### src/rtl/conv_encoder_pkg.sv
// rtl/conv_encoder_pkg.sv - shared constants, rate encodings and puncture helpers for the convolutional encoder
package conv_encoder_pkg;

    localparam int K = 7;

    // Tap vectors ordered {x, d1, d2, d3, d4, d5, d6}, MSB is the current input bit
    localparam logic [K-1:0] G0 = 7'o133;
    localparam logic [K-1:0] G1 = 7'o171;

    typedef enum logic [1:0] {
        RATE_1_2  = 2'b00,
        RATE_2_3  = 2'b01,
        RATE_3_4  = 2'b10,
        RATE_RSVD = 2'b11
    } rate_e;

    // The reserved code encodes as plain rate 1/2
    function automatic rate_e norm_rate(input logic [1:0] r);
        rate_e rr;
        rr = rate_e'(r);
        return (rr == RATE_RSVD) ? RATE_1_2 : rr;
    endfunction

    // Which of {A, B} survive puncturing at the given phase
    function automatic logic [1:0] keep_mask(input rate_e r, input logic [1:0] ph);
        logic [1:0] m;
        case (r)
            RATE_2_3: m = (ph == 2'd0) ? 2'b11 : 2'b10;
            RATE_3_4: begin
                case (ph)
                    2'd0:    m = 2'b11;
                    2'd1:    m = 2'b10;
                    default: m = 2'b01;
                endcase
            end
            default:  m = 2'b11;
        endcase
        return m;
    endfunction

    // Phase after one accepted input bit
    function automatic logic [1:0] next_phase(input rate_e r, input logic [1:0] ph);
        logic [1:0] n;
        case (r)
            RATE_2_3: n = (ph == 2'd0) ? 2'd1 : 2'd0;
            RATE_3_4: n = (ph == 2'd2) ? 2'd0 : 2'(ph + 2'd1);
            default:  n = 2'd0;
        endcase
        return n;
    endfunction

endpackage

### src/rtl/conv_encoder_core.sv
// rtl/conv_encoder_core.sv - K=7 delay line and generator tap logic with shift enable and sync clear
module conv_encoder_core
    import conv_encoder_pkg::*;
(
    input  logic clk,
    input  logic reset,
    input  logic clr,
    input  logic en,
    input  logic x,
    output logic a,
    output logic b
);

    // d_q[0] is d1 (previous input), d_q[K-2] is d6 (oldest)
    logic [K-2:0] d_q;
    logic [K-2:0] d_d;
    logic [K-2:0] d_eff;
    logic [K-1:0] taps;

    // Clear applies to the same-cycle encode, so outputs see an all-zero history on a start
    always_comb begin
        d_eff     = clr ? '0 : d_q;
        taps      = '0;
        taps[K-1] = x;
        for (int i = 0; i < K - 1; i++) begin
            taps[K-2-i] = d_eff[i];
        end
        a   = ^(taps & G0);
        b   = ^(taps & G1);
        d_d = en ? {d_eff[K-3:0], x} : d_eff;
    end

    // Delay line register
    always_ff @(posedge clk or posedge reset) begin
        if (reset) begin
            d_q <= '0;
        end else begin
            d_q <= d_d;
        end
    end

endmodule

### src/rtl/conv_encoder.sv
// rtl/conv_encoder.sv - rate 1/2 K=7 convolutional encoder with 2/3 and 3/4 puncturing and serial output
module conv_encoder
    import conv_encoder_pkg::*;
#(
    parameter int RATE_W = 2
) (
    input  logic              clk,
    input  logic              reset,
    input  logic              start,
    input  logic [RATE_W-1:0] rate,
    input  logic              in_bit,
    input  logic              in_valid,
    output logic              in_rdy,
    output logic              out_bit,
    output logic              out_valid,
    input  logic              out_rdy
);

    logic [1:0] cnt_q, cnt_d;
    logic [1:0] pend_q, pend_d;
    logic [1:0] phase_q, phase_d;
    rate_e      rate_q, rate_d;
    logic       rdy_q, rdy_d;

    logic       idle;
    logic       start_eff;
    rate_e      rate_eff;
    logic [1:0] phase_eff;
    logic [1:0] keep;
    logic       accept;
    logic       pop;
    logic       code_a;
    logic       code_b;

    // pend_q[1] is the older bit and is always the one presented
    assign out_valid = (cnt_q != 2'd0);
    assign out_bit   = pend_q[1];

    // Handshake control; a start seen while idle overrides rate and phase in the same cycle
    always_comb begin
        idle      = (cnt_q == 2'd0);
        start_eff = start & idle;
        rate_eff  = start_eff ? norm_rate(rate[1:0]) : rate_q;
        phase_eff = start_eff ? 2'd0 : phase_q;
        keep      = keep_mask(rate_eff, phase_eff);
        in_rdy    = rdy_q & (idle | ((cnt_q == 2'd1) & out_rdy));
        accept    = in_valid & in_rdy;
        pop       = out_valid & out_rdy;
    end

    conv_encoder_core u_core (
        .clk   (clk),
        .reset (reset),
        .clr   (start_eff),
        .en    (accept),
        .x     (in_bit),
        .a     (code_a),
        .b     (code_b)
    );

    // Output buffer drain/reload and puncture phase advance
    always_comb begin
        cnt_d   = cnt_q;
        pend_d  = pend_q;
        phase_d = phase_eff;
        rate_d  = rate_eff;
        rdy_d   = 1'b1;
        if (pop) begin
            if (cnt_q == 2'd2) begin
                pend_d = {pend_q[0], 1'b0};
                cnt_d  = 2'd1;
            end else begin
                cnt_d  = 2'd0;
            end
        end
        // An accept only happens once the buffer is empty after this cycle's pop, so it overwrites
        if (accept) begin
            phase_d = next_phase(rate_eff, phase_eff);
            case (keep)
                2'b11: begin
                    pend_d = {code_a, code_b};
                    cnt_d  = 2'd2;
                end
                2'b10: begin
                    pend_d = {code_a, 1'b0};
                    cnt_d  = 2'd1;
                end
                2'b01: begin
                    pend_d = {code_b, 1'b0};
                    cnt_d  = 2'd1;
                end
                default: begin
                    cnt_d = cnt_d;
                end
            endcase
        end
    end

    // Control state registers; rdy_q holds in_rdy low until the first clock after reset
    always_ff @(posedge clk or posedge reset) begin
        if (reset) begin
            cnt_q   <= 2'd0;
            pend_q  <= 2'b00;
            phase_q <= 2'd0;
            rate_q  <= RATE_1_2;
            rdy_q   <= 1'b0;
        end else begin
            cnt_q   <= cnt_d;
            pend_q  <= pend_d;
            phase_q <= phase_d;
            rate_q  <= rate_d;
            rdy_q   <= rdy_d;
        end
    end

endmodule

### config.mk
export PLATFORM = ihp-sg13g2
export DESIGN_NAME = conv_encoder
export DESIGN_NICKNAME = d
export VERILOG_FILES = /design/src/rtl/conv_encoder_pkg.sv /design/src/rtl/conv_encoder_core.sv /design/src/rtl/conv_encoder.sv
export SDC_FILE = /design/constraint.sdc
export NUM_CORES = 1
export LEC_CHECK = 0
export ABC_CLOCK_PERIOD_IN_PS = 1200
export BUFFER_PORTS_ARGS = -buffer_cell sg13g2_buf_2
export CAP_MARGIN = 20
export CORE_UTILIZATION = 30
export CTS_BUF_LIST = sg13g2_buf_8
export CTS_CLUSTER_SIZE = 7
export DETAILED_ROUTE_END_ITERATION = 7
export PLACE_DENSITY = 0.44
export RECOVER_POWER = 100
export SLEW_MARGIN = 25
export SYNTH_ARGS = -nofsm -noshare
export SYNTH_HDL_FRONTEND = slang
export SYNTH_SLANG_ARGS = --single-unit
### constraint.sdc
create_clock -name clk -period 1.2 [get_ports clk]
set_clock_uncertainty 0.15 [all_clocks]
set_input_delay 0.12 -clock clk [delete_from_list [all_inputs] [get_ports clk]]
set_output_delay 0.12 -clock clk [all_outputs]
set_load 0.05 [all_outputs]
**Yosys cells after proc, flatten, opt, wreduce, memory -nomap -nowiden**

Cells that the tools add are included.

- Reduce and logical (&&, ||, !) cells: 6
- Bitwise logic cells: 6
- Muxes and demuxes: 20
- Equal/unequal tests: 10
- Shifts and indexed selects: 0
- $mul: 0
- $add $sub $neg: 1
- Div/mod/pow operators: 0
- $lt $le $gt $ge: 0

Operators by type and width:

| kind | count |
|---|---|
| $mux W2 | 10 |
| $pmux W2 S2 | 4 |
| $reduce_xor A7 Y1 | 2 |
| $eq A2 B2 Y1 const B | 6 |
| $mux W6 | 2 |
| $eq A2 B1 Y1 const B | 4 |
| $pmux W2 S3 | 1 |
| $and A1 B1 Y1 | 5 |
| $logic_not A2 Y1 | 2 |
| $mux W1 | 3 |
| $add A2 B1 Y2 const B | 1 |
| $reduce_bool A2 Y1 | 1 |
| $reduce_or A2 Y1 | 1 |
| $or A1 B1 Y1 | 1 |

- Latch bits: 0
- Memories kept: 0
- Memory bits (read-only): 0
- Register bits: 15
- Input port bits: 8
- Word-level logic and storage cells: 49
- Bits in writable memories: 0

**Logic depth before layout (Yosys ltp)**

Gate-level depths: netlist of run 1.

- Depth in word-level cells: 10
- Mapped depth: 6
- Mapped depth without buffers: 5

**Cells and area by module**

A second synthesis of run 1 with hierarchy kept.

- Cell total of the unflattened synthesis: 87
- Area total of the unflattened synthesis: 1442.4 um^2

Modules (own cells, without submodules):

| module | cells an instance | area an instance (um^2) | times used |
|---|---|---|---|
| conv_encoder | 52 | 869.1 | 1 |
| conv_encoder_core | 35 | 573.3 | 1 |

**Worst setup path before layout of run 1**

No wires, ideal clock.

- Path type: register to register
- Start: reg rdy_q
- End: reg pend_q[1]
- Slack: -0.013 ns
- Setup time: 0.124 ns
- Cell stages (with the launch flop): 7
- Data arrival time: 0.939 ns
- Path buffers: 1
- Data required time: 0.926 ns
- Period minus slack after synthesis: 1.213 ns
- Path through: dfrbpq_1 > nor2b_1 > and2_1 > and2_1 > buf_4 > and4_1 > nor4_2

- Word-level cells in the longest chain between the ends: 3

Ends and longest elaborated chain:

| what | line | source |
|---|---|---|
| start, declared | conv_encoder.sv:23 | `logic rdy_q, rdy_d;` |
| start signal, assigned | conv_encoder.sv:112 | `rdy_q <= rdy_d;` |
| $and A1 B1 Y1 | conv_encoder.sv:46 | `in_rdy = rdy_q & (idle \| ((cnt_q == 2'd1) & out_rdy));` |
| net in_rdy | conv_encoder.sv:13 | `output logic in_rdy,` |
| $and A1 B1 Y1 | conv_encoder.sv:47 | `accept = in_valid & in_rdy;` |
| $mux W2 | conv_encoder.sv:77 | `if (accept) begin` |
| end signal, assigned | conv_encoder.sv:109 | `pend_q <= pend_d;` |
| end, declared | conv_encoder.sv:20 | `logic [1:0] pend_q, pend_d;` |

The timed path passes the listed nets, and every way through them passes these cells.

**Worst setup path in the final report of run 1**

- Start: reg cnt_q[1]
- End: reg phase_q[0]

- Elaborated cells between the ends (all ways): 18

RTL lines:

| what | line | source |
|---|---|---|
| start, declared | conv_encoder.sv:19 | `logic [1:0] cnt_q, cnt_d;` |
| start signal, assigned | conv_encoder.sv:108 | `cnt_q <= cnt_d;` |
| $logic_not A2 Y1 (*) | conv_encoder.sv:41 | `idle = (cnt_q == 2'd0);` |
| $and A1 B1 Y1 (*) | conv_encoder.sv:42 | `start_eff = start & idle;` |
| $mux W2 (*) | conv_encoder.sv:43 | `rate_eff = start_eff ? norm_rate(rate[1:0]) : rate_q;` |
| net rate_d[1] | conv_encoder.sv:22 | `rate_e rate_q, rate_d;` |
| $eq A2 B2 Y1 or $eq A2 B1 Y1 (tied branches) | conv_encoder_pkg.sv:44 | `case (r)` |
| $pmux W2 S2 (*) | conv_encoder_pkg.sv:44 |  |
| $mux W2 (*) | conv_encoder.sv:77 |  |
| net phase_d[0] | conv_encoder.sv:21 | `logic [1:0] phase_q, phase_d;` |
| end signal, assigned | conv_encoder.sv:110 | `phase_q <= phase_d;` |
| end, declared | conv_encoder.sv:21 |  |

The timed path passes the listed nets; every way through them passes the cells marked *.

==> results of run 1 <==
[state kept, by name, indices dropped and copies added (netlist names)]
signal      flops
phase_q         2
u_core.d_q      6
rate_q          2
cnt_q           2
pend_q          2
rdy_q           1
[critical path, cell delays in order (launching register included)]
cell      delay [ns]
dfrbpq_1        0.20
nor2_2          0.08
and2_2          0.15
mux2_1          0.22
xnor2_1         0.11
o21ai_1         0.09
[worst paths after layout]
path                                         startpoint  slack [ns]                      end  cells past startpoint
worst max-delay path                 cnt_q[1]$_DFF_PP0_        0.06     phase_q[0]$_DFF_PP0_                      5
worst min-delay path                            out_rdy        0.04       cnt_q[1]$_DFF_PP0_                      3
worst max register to register       cnt_q[1]$_DFF_PP0_        0.06     phase_q[0]$_DFF_PP0_                      5
min in group asynchronous                         reset        0.21  u_core.d_q[5]$_DFF_PP0_                      2
worst min register to register  u_core.d_q[3]$_DFF_PP0_        0.15  u_core.d_q[4]$_DFF_PP0_                      2
max in group asynchronous                         reset        0.40       cnt_q[1]$_DFF_PP0_                      3
[kinds of logic after synthesis]
group                  after synthesis
AND/OR/NAND/NOR                     41
flip-flops                          15
AO/OA/AOI/OAI                       12
buffers and inverters                9
XOR/XNOR                             7
multiplexers                         5
other                                1
[timing repair]
action,4_1_cts,5_1_grt
setup endpoints to repair,1,11
endpoints found under the hold margin,0,0
pin swaps,1,5
gates resized for setup,0,6
setup buffers,1,3
[cell usage after synthesis]
library cell  count
nand3b_1          4
and2_1            4
inv_1             5
nor2b_1           3
xnor2_1           6
nor2_1            1
dfrbpq_1         15
mux2_1            3
mux2_2            2
nor3_1            4
tiehi             1
xor2_1            1
a21oi_1           6
buf_2             1
nor2_2            1
buf_8             1
nand2b_1          2
nor4_2            1
a221oi_1          1
and4_1            1
nor4_1            1
or2_1             1
buf_4             2
nand2_1          13
nand3_1           5
o21ai_1           5
[layout make-up]
class,count,area [µm²]
clock buffer,5,117.9
tie,1,7.258
inverter,5,27.22
multi-input combinational,65,716.7
sequential,15,738.5
fill,326,2990
clock inverter,1,5.443
timing repair buffer,23,197.8
[routing by layer]
layer	GRT usage, %	wire length, µm
Metal5	0	0
Metal2	8.457	1329
Metal3	5.737	1111
Metal4	0	44
[report_power, final]
part	switching [mW]	internal (mW)
clock network	0.137	0.308
registers	0.0460	0.813
logic	0.214	0.174
total	0.397	1.29
[per-stage QoR]
step / hold slack (ns) / setup slack, ns / cell area [µm²] / cells / setup TNS [ns]
finish: 0.04253 / 0.06230 / 1811 / 115 / 0
global route: 0.04635 / -0.02305 / 1811 / 115 / -0.02399
CTS: 0.04117 / 0.04272 / 1791 / 113 / 0
detailed placement: 0.1376 / 0.004408 / 1660 / 106 / 0
global placement: 0.1286 / -0.02637 / 1660 / 106 / -0.02637
floorplan: 0.09255 / 0.05914 / 1526 / 90 / 0
==> results.json, run 1 <==
{
  "num_vias": 665,
  "cts-hold-fix-buffers": 0,
  "synth_fp_nets": 98,
  "tritoncts": "built",
  "n_tap_cell": 0,
  "drc": 0,
  "final_cell_mix": "buf_1, nand2_1, dfrbpq_1",
  "portBuffers": 10,
  "cts.sinks": 15,
  "cts-buffers-inserted": 5,
  "drive_above_1_share_pct": 20.87,
  "clkTransAtPathRegs_ns": 0.02,
  "drv_fanout": 0,
  "cp_data_arrival_time_ns": 0.99,
  "period_needed_ns": 1.138,
  "yosys.area_share.simple_pct": 25.12,
  "ioPinCount": 11,
  "grt_pass1_wl_um": 4068,
  "drt-total-wl_um": 2485,
  "cts-root-buf": "buf_8",
  "synth_top_area_share_pct": 48.21,
  "yosysWarningCount": 1,
  "drtAntennaViolNets": 0,
  "syn-cell-area_um2": 1524,
  "crit_path_max_fanout": 4,
  "synth_compound_area_share_pct": 7.500,
  "synth_top_area_cell": "dfrbpq_1",
  "status": "finished, final reports clean",
  "critPathLaunchType": "flip-flop",
  "synth_comb_area_leader": "simple AND/OR/NAND/NOR gates",
  "antenna_found_initial": 0,
  "synth.mux.area_fraction_pct": 6.190,
  "syn_avg_cell_area_um2": 16.93,
  "final_nets": 124,
  "yosys-top-cells-area": "dfrbpq_1, nand2_1, xnor2_1",
  "clock_path_buffers": 2,
  "rsz0062_at_grt": "true",
  "fmax_ghz": 0.8790,
  "synth-seq-cells": 15,
  "criticalPathCategory": "flip-flop to flip-flop",
  "slew_headroom_pct": 90.90,
  "drv_cap": 0,
  "antenna_cells": 0,
  "area_delta_synth_final_pct": 18.81,
  "grt_pass1_vias": 683,
  "synth_xor_area_share_pct": 6.667,
  "peakVddDrop_v": 0.005070,
  "fp.dieH_um": 106.3,
  "start_util_pct": 31.75,
  "fp.dieW_um": 106.3,
  "final_core_util_pct": 37.72,
  "seq_area_frac_synth_pct": 48.21,
  "vias_per_cell": 5.783,
  "synthCells": 90,
  "worst_hold_path_type": "input pin to flip-flop",
  "insertion_delay_ns": 0.13,
  "ys_types": 26,
  "core_area_um2": 4801,
  "globalplace.congestion": 0.4589,
  "firstDrtPassIters": 4,
  "placementRows": 18,
  "grtUsageTotal_pct": 3.471,
  "final_common_cell": "buf_1",
  "drt_iter0_markers": 20,
  "slew_viol_final": 0,
  "hold_viol_final": 0,
  "fin_crit_sh_pct": 94.81,
  "finalSetupViolCount": 0,
  "hpwlAfterDp_um": 1892,
  "htree_num_levels": 2,
  "fp.dieArea_um2": 11290,
  "powerDensity_nw_per_um2": 934.6,
  "grt_max_degree": 9,
  "cp-end-kind": "flip-flop",
  "wire_per_inst_um": 21.61,
  "tightest_slew_ns": 0.2282,
  "power_mw": 1.692,
  "p_leak_nw": 191.0,
  "gr-total-overflow": 0,
  "crit_required_ns": 1.05
}
(Power assumes the default switching activity.)
==> run 2, diff against run 1 <==
- CORE_MARGIN: not set -> 35
==> run 2 against run 1 <==
Against the previous run: worst hold slack better by 0.0087 ns; final cell count stayed put; clock-buffer cell count is the same; first-iteration DRC count up 70%; combinational power is essentially flat; largest cell class unchanged.
==> results.json, run 2 (synthesis results as in run 1) <==
{
  "tightest_slew_ns": 0.2263,
  "area_delta_synth_final_pct": 17.26,
  "num_vias": 686,
  "powerDensity_nw_per_um2": 946.9,
  "regMostFlops": "u_core.d_q",
  "fp.dieArea_um2": 19960,
  "tritoncts": "built",
  "power_mw": 1.692,
  "cts-root-buf": "buf_8",
  "pre_cts_ws_ns": 0.03004,
  "finalSetupViolCount": 0,
  "grtUsageTotal_pct": 2.097,
  "drv_fanout": 0,
  "fp.dieH_um": 141.3,
  "dr_wl_metal3_um": 1238,
  "p_leak_nw": 198.0,
  "final_cell_mix": "dfrbpq_1, nand2_1, buf_1",
  "path_buf_inv": 0,
  "metal2_length_um": 1423,
  "start_util_pct": 31.53,
  "cpPeakStageDelay_ns": 0.22,
  "r2r_end": "pend_q[1]$_DFF_PP0_",
  "clock_path_buffers": 2,
  "htree_num_levels": 2,
  "reg2reg_depth": 5,
  "path_delay_family": "simple AND/OR/NAND/NOR gates",
  "largest_reg_flops": 6,
  "gr-total-overflow": 0,
  "period_needed_ns": 1.132,
  "criticalPathCategory": "flip-flop to flip-flop",
  "power_frac_clock_pct": 26.6,
  "p_seq_share_pct": 50.6,
  "fin_ws_ns": 0.06781,
  "firstDrtPassIters": 3,
  "switchingPower_mw": 0.3990,
  "cts-buffers-inserted": 5,
  "antenna_found_initial": 0,
  "vias_per_cell": 5.965,
  "intPower_mw": 1.293,
  "multi_input_area_um2": 700.4,
  "grt_pass1_vias": 703,
  "grt_pass1_wl_um": 4507,
  "crit_required_ns": 1.07,
  "grt_max_degree": 8,
  "drt-total-wl_um": 2686,
  "slew_headroom_pct": 90.98,
  "r2r-start": "phase_q[1]$_DFF_PP0_",
  "wire_per_inst_um": 23.36,
  "swShare_pct": 23.58,
  "cts.sinks": 15,
  "rsz0062_at_grt": "false",
  "final_nets": 124,
  "cp_data_arrival_time_ns": 1.00,
  "final_common_cell": "dfrbpq_1",
  "power_frac_comb_pct": 22.8,
  "clkTransAtPathRegs_ns": 0.02,
  "fillCellCount": 317,
  "drc": 0,
  "setup-tns-final_ns": 0,
  "status": "finished, final reports clean",
  "fin_crit_sh_pct": 94.35,
  "drv_cap": 0,
  "slew_viol_final": 0,
  "hold_viol_final": 0,
  "placementRows": 18,
  "crit_path_max_fanout": 5,
  "peakVddDrop_v": 0.005992,
  "r2r_slack_ns": 0.07,
  "fmax_ghz": 0.8832,
  "n_tap_cell": 0,
  "portBuffers": 10,
  "worst_hold_path_type": "input pin to asynchronous set/reset pin",
  "fp.dieW_um": 141.3,
  "drive_above_1_share_pct": 20.00,
  "cp-end-kind": "flip-flop",
  "worstPathCellList": "nand3b_1 -> mux2_1 -> xor2_1 -> and4_1 -> nor4_2",
  "insertion_delay_ns": 0.14,
  "ioPinCount": 11,
  "antenna_cells": 0,
  "highest_layer": "Metal4",
  "drt_iter0_markers": 34,
  "core_area_um2": 4834,
  "final-seq-area_um2": 736.6,
  "hpwlAfterDp_um": 2092,
  "cp-startpoint": "phase_q[1]$_DFF_PP0_",
  "metal4_length_um": 23,
  "critPathLaunchType": "flip-flop",
  "crit_path_top_delay_cell": "dfrbpq_1",
  "drtAntennaViolNets": 0,
  "globalplace.congestion": 0.4974
}
## run 2: worst max path at each step
stage / end / slack [ns] / cells after the start
6_report: pend_q[1]$_DFF_PP0_ / 0.07 / 5
4_1_cts: u_core.d_q[5]$_DFF_PP0_ / 0.02 / 6
2_1_floorplan: pend_q[1]$_DFF_PP0_ / 0.06 / 6
3_5_place_dp: u_core.d_q[0]$_DFF_PP0_ / 0.03 / 6
3_3_place_gp: pend_q[1]$_DFF_PP0_ / 0.05 / 5
5_1_grt: pend_q[0]$_DFF_PP0_ / 0.000002 / 5
## run 2: area by class of cell
| type | instances | share of cell area (%) |
|---|---|---|
| tie | 1 | 0.4061 |
| sequential | 15 | 41.22 |
| timing repair buffer | 23 | 10.76 |
| multi-input combinational | 65 | 39.19 |
| clock buffer | 5 | 6.599 |
| clock inverter | 1 | 0.3046 |
| inverter | 5 | 1.523 |
## run 2: layer usage
metal	up-vias	GRT usage (%)
Metal1	370	-
Metal2	309	5.092
Metal3	7	3.463
Metal4	0	0
Metal5	-	0
## run 2: power by group through the flow
stage / Combinational (mW) / Sequential, mW / Clock [mW]
final: 0.386 / 0.857 / 0.450
after global routing: 0.433 / 0.865 / 0.482
after CTS: 0.389 / 0.856 / 0.458
after detailed placement: 0.386 / 0.861 / 0
after global placement: 0.389 / 0.861 / 0
after floorplan: 0.274 / 0.881 / 0
## run 2: what timing repair did
| item | in CTS | in global routing |
|---|---|---|
| hold buffers | 0 | 0 |
| endpoints found under the setup margin | 0 | 11 |
| resized for setup | 0 | 4 |
| setup buffers | 0 | 3 |
## run 2: per-stage QoR
step / area, µm² / hold WS [ns] / std cells / util, %
6_report: 1787 / 0.05126 / 115 / 36.97
3_5_place_dp: 1631 / 0.1434 / 106 / 33.75
2_1_floorplan: 1526 / 0.09255 / 90 / -
5_1_grt: 1787 / 0.05965 / 115 / 36.97
4_1_cts: 1755 / 0.04942 / 112 / 36.30
3_3_place_gp: 1631 / 0.1401 / 106 / 33.75
==> run 3, diff against run 2 <==
- CORE_AREA: not set -> 35 35 98 101
- CORE_MARGIN: 35 -> not set
- CORE_UTILIZATION: 30 -> not set
- CTS_CLUSTER_SIZE: 7 -> 4
- DIE_AREA: not set -> 0 0 133 136
- PLACE_DENSITY: 0.44 -> 0.55
==> run 3 against run 2 <==
Against the previous run: setup slack got worse by 0.022 ns; final cell count increased by 2.6%; utilization increased by 11 points; combinational power increased by 3%; power increased by 0.97%; via count increased by 0.44%.
==> results.json, run 3 (synthesis results as in run 1) <==
{
  "critPathLaunchType": "flip-flop",
  "powerDensity_nw_per_um2": 939.8,
  "holdPathEnd": "cnt_q[1]$_DFF_PP0_",
  "p_leak_nw": 128.8,
  "fin_cells": 118,
  "cp_data_arrival_time_ns": 1.02,
  "grt_pass1_wl_um": 4557,
  "dp.cells": 105,
  "clock_path_buffers": 2,
  "fillCellCount": 251,
  "globalplace.congestion": 0.4867,
  "vias_per_cell": 5.839,
  "peakVddDrop_v": 0.005210,
  "slew_viol_final": 0,
  "fmax_ghz": 0.8666,
  "portBuffers": 10,
  "fp.dieArea_um2": 18090,
  "r2r-start": "cnt_q[1]$_DFF_PP0_",
  "drt_iter0_markers": 22,
  "wire_per_inst_um": 23.91,
  "gr-total-overflow": 0,
  "hold_depth": 3,
  "area_delta_synth_final_pct": 19.29,
  "start_util_pct": 40.08,
  "antenna_cells": 0,
  "worstPathCellList": "nor2_2 -> buf_1 -> a221oi_1 -> nor3_1 -> mux2_1 -> nand3b_1",
  "fp.dieH_um": 136,
  "antenna_found_initial": 0,
  "grt_max_degree": 9,
  "path_delay_family": "simple AND/OR/NAND/NOR gates",
  "regMostFlops": "u_core.d_q",
  "grtUsageTotal_pct": 2.408,
  "holdCritStartpoint": "out_rdy",
  "core_area_um2": 3803,
  "r2r_end": "pend_q[0]$_DFF_PP0_",
  "drt-total-wl_um": 2821,
  "grt_pass1_vias": 731,
  "crit_path_top_delay_cell": "dfrbpq_1",
  "drtAntennaViolNets": 0,
  "period_needed_ns": 1.154,
  "firstDrtPassIters": 3,
  "drv_fanout": 0,
  "final-seq-area_um2": 734.8,
  "multi_input_area_um2": 711.2,
  "reg2reg_depth": 6,
  "cp-end-kind": "flip-flop",
  "num_vias": 689,
  "insertion_delay_ns": 0.14,
  "clkTransAtPathRegs_ns": 0.02,
  "worst_hold_path_type": "input pin to flip-flop",
  "cts.sinks": 15,
  "hpwlAfterDp_um": 2108,
  "r2r_slack_ns": 0.05,
  "status": "finished, final reports clean",
  "n_tap_cell": 0,
  "drive_above_1_share_pct": 20.34,
  "path_buf_inv": 1,
  "htree_num_levels": 2,
  "hold_viol_final": 0,
  "crit_path_max_fanout": 4,
  "fp.dieW_um": 133,
  "drc": 0,
  "rsz0062_at_grt": "true",
  "cpPeakStageDelay_ns": 0.22,
  "largest_reg_flops": 6,
  "tritoncts": "built",
  "cts-buffers-inserted": 5,
  "cts-root-buf": "buf_8",
  "slew_headroom_pct": 91.08,
  "ioPinCount": 11,
  "final_nets": 127,
  "drv_cap": 0,
  "fin_crit_sh_pct": 96.16,
  "finalSetupViolCount": 0,
  "crit_required_ns": 1.07,
  "final_core_util_pct": 47.81,
  "placementRows": 16,
  "cp-startpoint": "cnt_q[1]$_DFF_PP0_",
  "criticalPathCategory": "flip-flop to flip-flop",
  "cts-hold-fix-buffers": 0,
  "final_cell_mix": "dfrbpq_1, buf_1, nand2_1",
  "tightest_slew_ns": 0.2238
}
run 3: worst max-delay path by stage:
| stage | end | slack [ns] | cells past startpoint |
|---|---|---|---|
| floorplan | pend_q[1]$_DFF_PP0_ | 0.06 | 6 |
| global placement | phase_q[1]$_DFF_PP0_ | 0.04 | 6 |
| detailed placement | phase_q[0]$_DFF_PP0_ | 0.01 | 5 |
| CTS | phase_q[0]$_DFF_PP0_ | 0.01 | 5 |
| global route | pend_q[0]$_DFF_PP0_ | -0.04 | 6 |
| finish | pend_q[0]$_DFF_PP0_ | 0.05 | 6 |
run 3: per-stage QoR:
stage | hold WS [ns] | cell area [µm²] | setup TNS [ns] | power [mW] | setup WS, ns
6_report | 0.03789 | 1818 | 0 | 1.709 | 0.04607
3_5_place_dp | 0.1474 | 1629 | 0 | 1.241 | 0.01266
3_3_place_gp | 0.1418 | 1629 | 0 | 1.235 | 0.03963
5_1_grt | 0.03712 | 1818 | -0.05646 | 1.794 | -0.03725
2_1_floorplan | 0.09255 | 1526 | 0 | 1.155 | 0.05914
4_1_cts | 0.03761 | 1753 | 0 | 1.703 | 0.01452
run 3: routing by layer:
| metal | wire length (µm) | GRT usage [%] |
|---|---|---|
| Metal2 | 1376 | 5.730 |
| Metal5 | 0 | 0 |
| Metal4 | 31 | 0 |
| Metal3 | 1412 | 4.084 |
run 3: report_power, final:
group / internal (mW) / switching [mW]
registers: 0.812 / 0.0450
clock network: 0.308 / 0.147
logic: 0.180 / 0.216
run 3: area by class of cell:
| cell class | instances | share of cell area, % |
|---|---|---|
| Multi-Input combinational cell | 65 | 39.12 |
| Sequential cell | 15 | 40.42 |
| Timing Repair Buffer | 26 | 11.78 |
| Clock buffer | 5 | 6.487 |
| Tie cell | 1 | 0.3992 |
| Clock inverter | 1 | 0.2994 |
| Inverter | 5 | 1.497 |
run 3: repair_timing:
action | in CTS | in global routing
setup buffers | 0 | 7
setup endpoints to repair | 0 | 11
hold endpoints to repair | 0 | 0
resized for setup | 0 | 4
run 3: worst min-delay path: cells and delay by family:
kind            cells  cell delay, ns
simple gates        1            0.07
buf+inv             1            0.06
compound gates      1            0.04
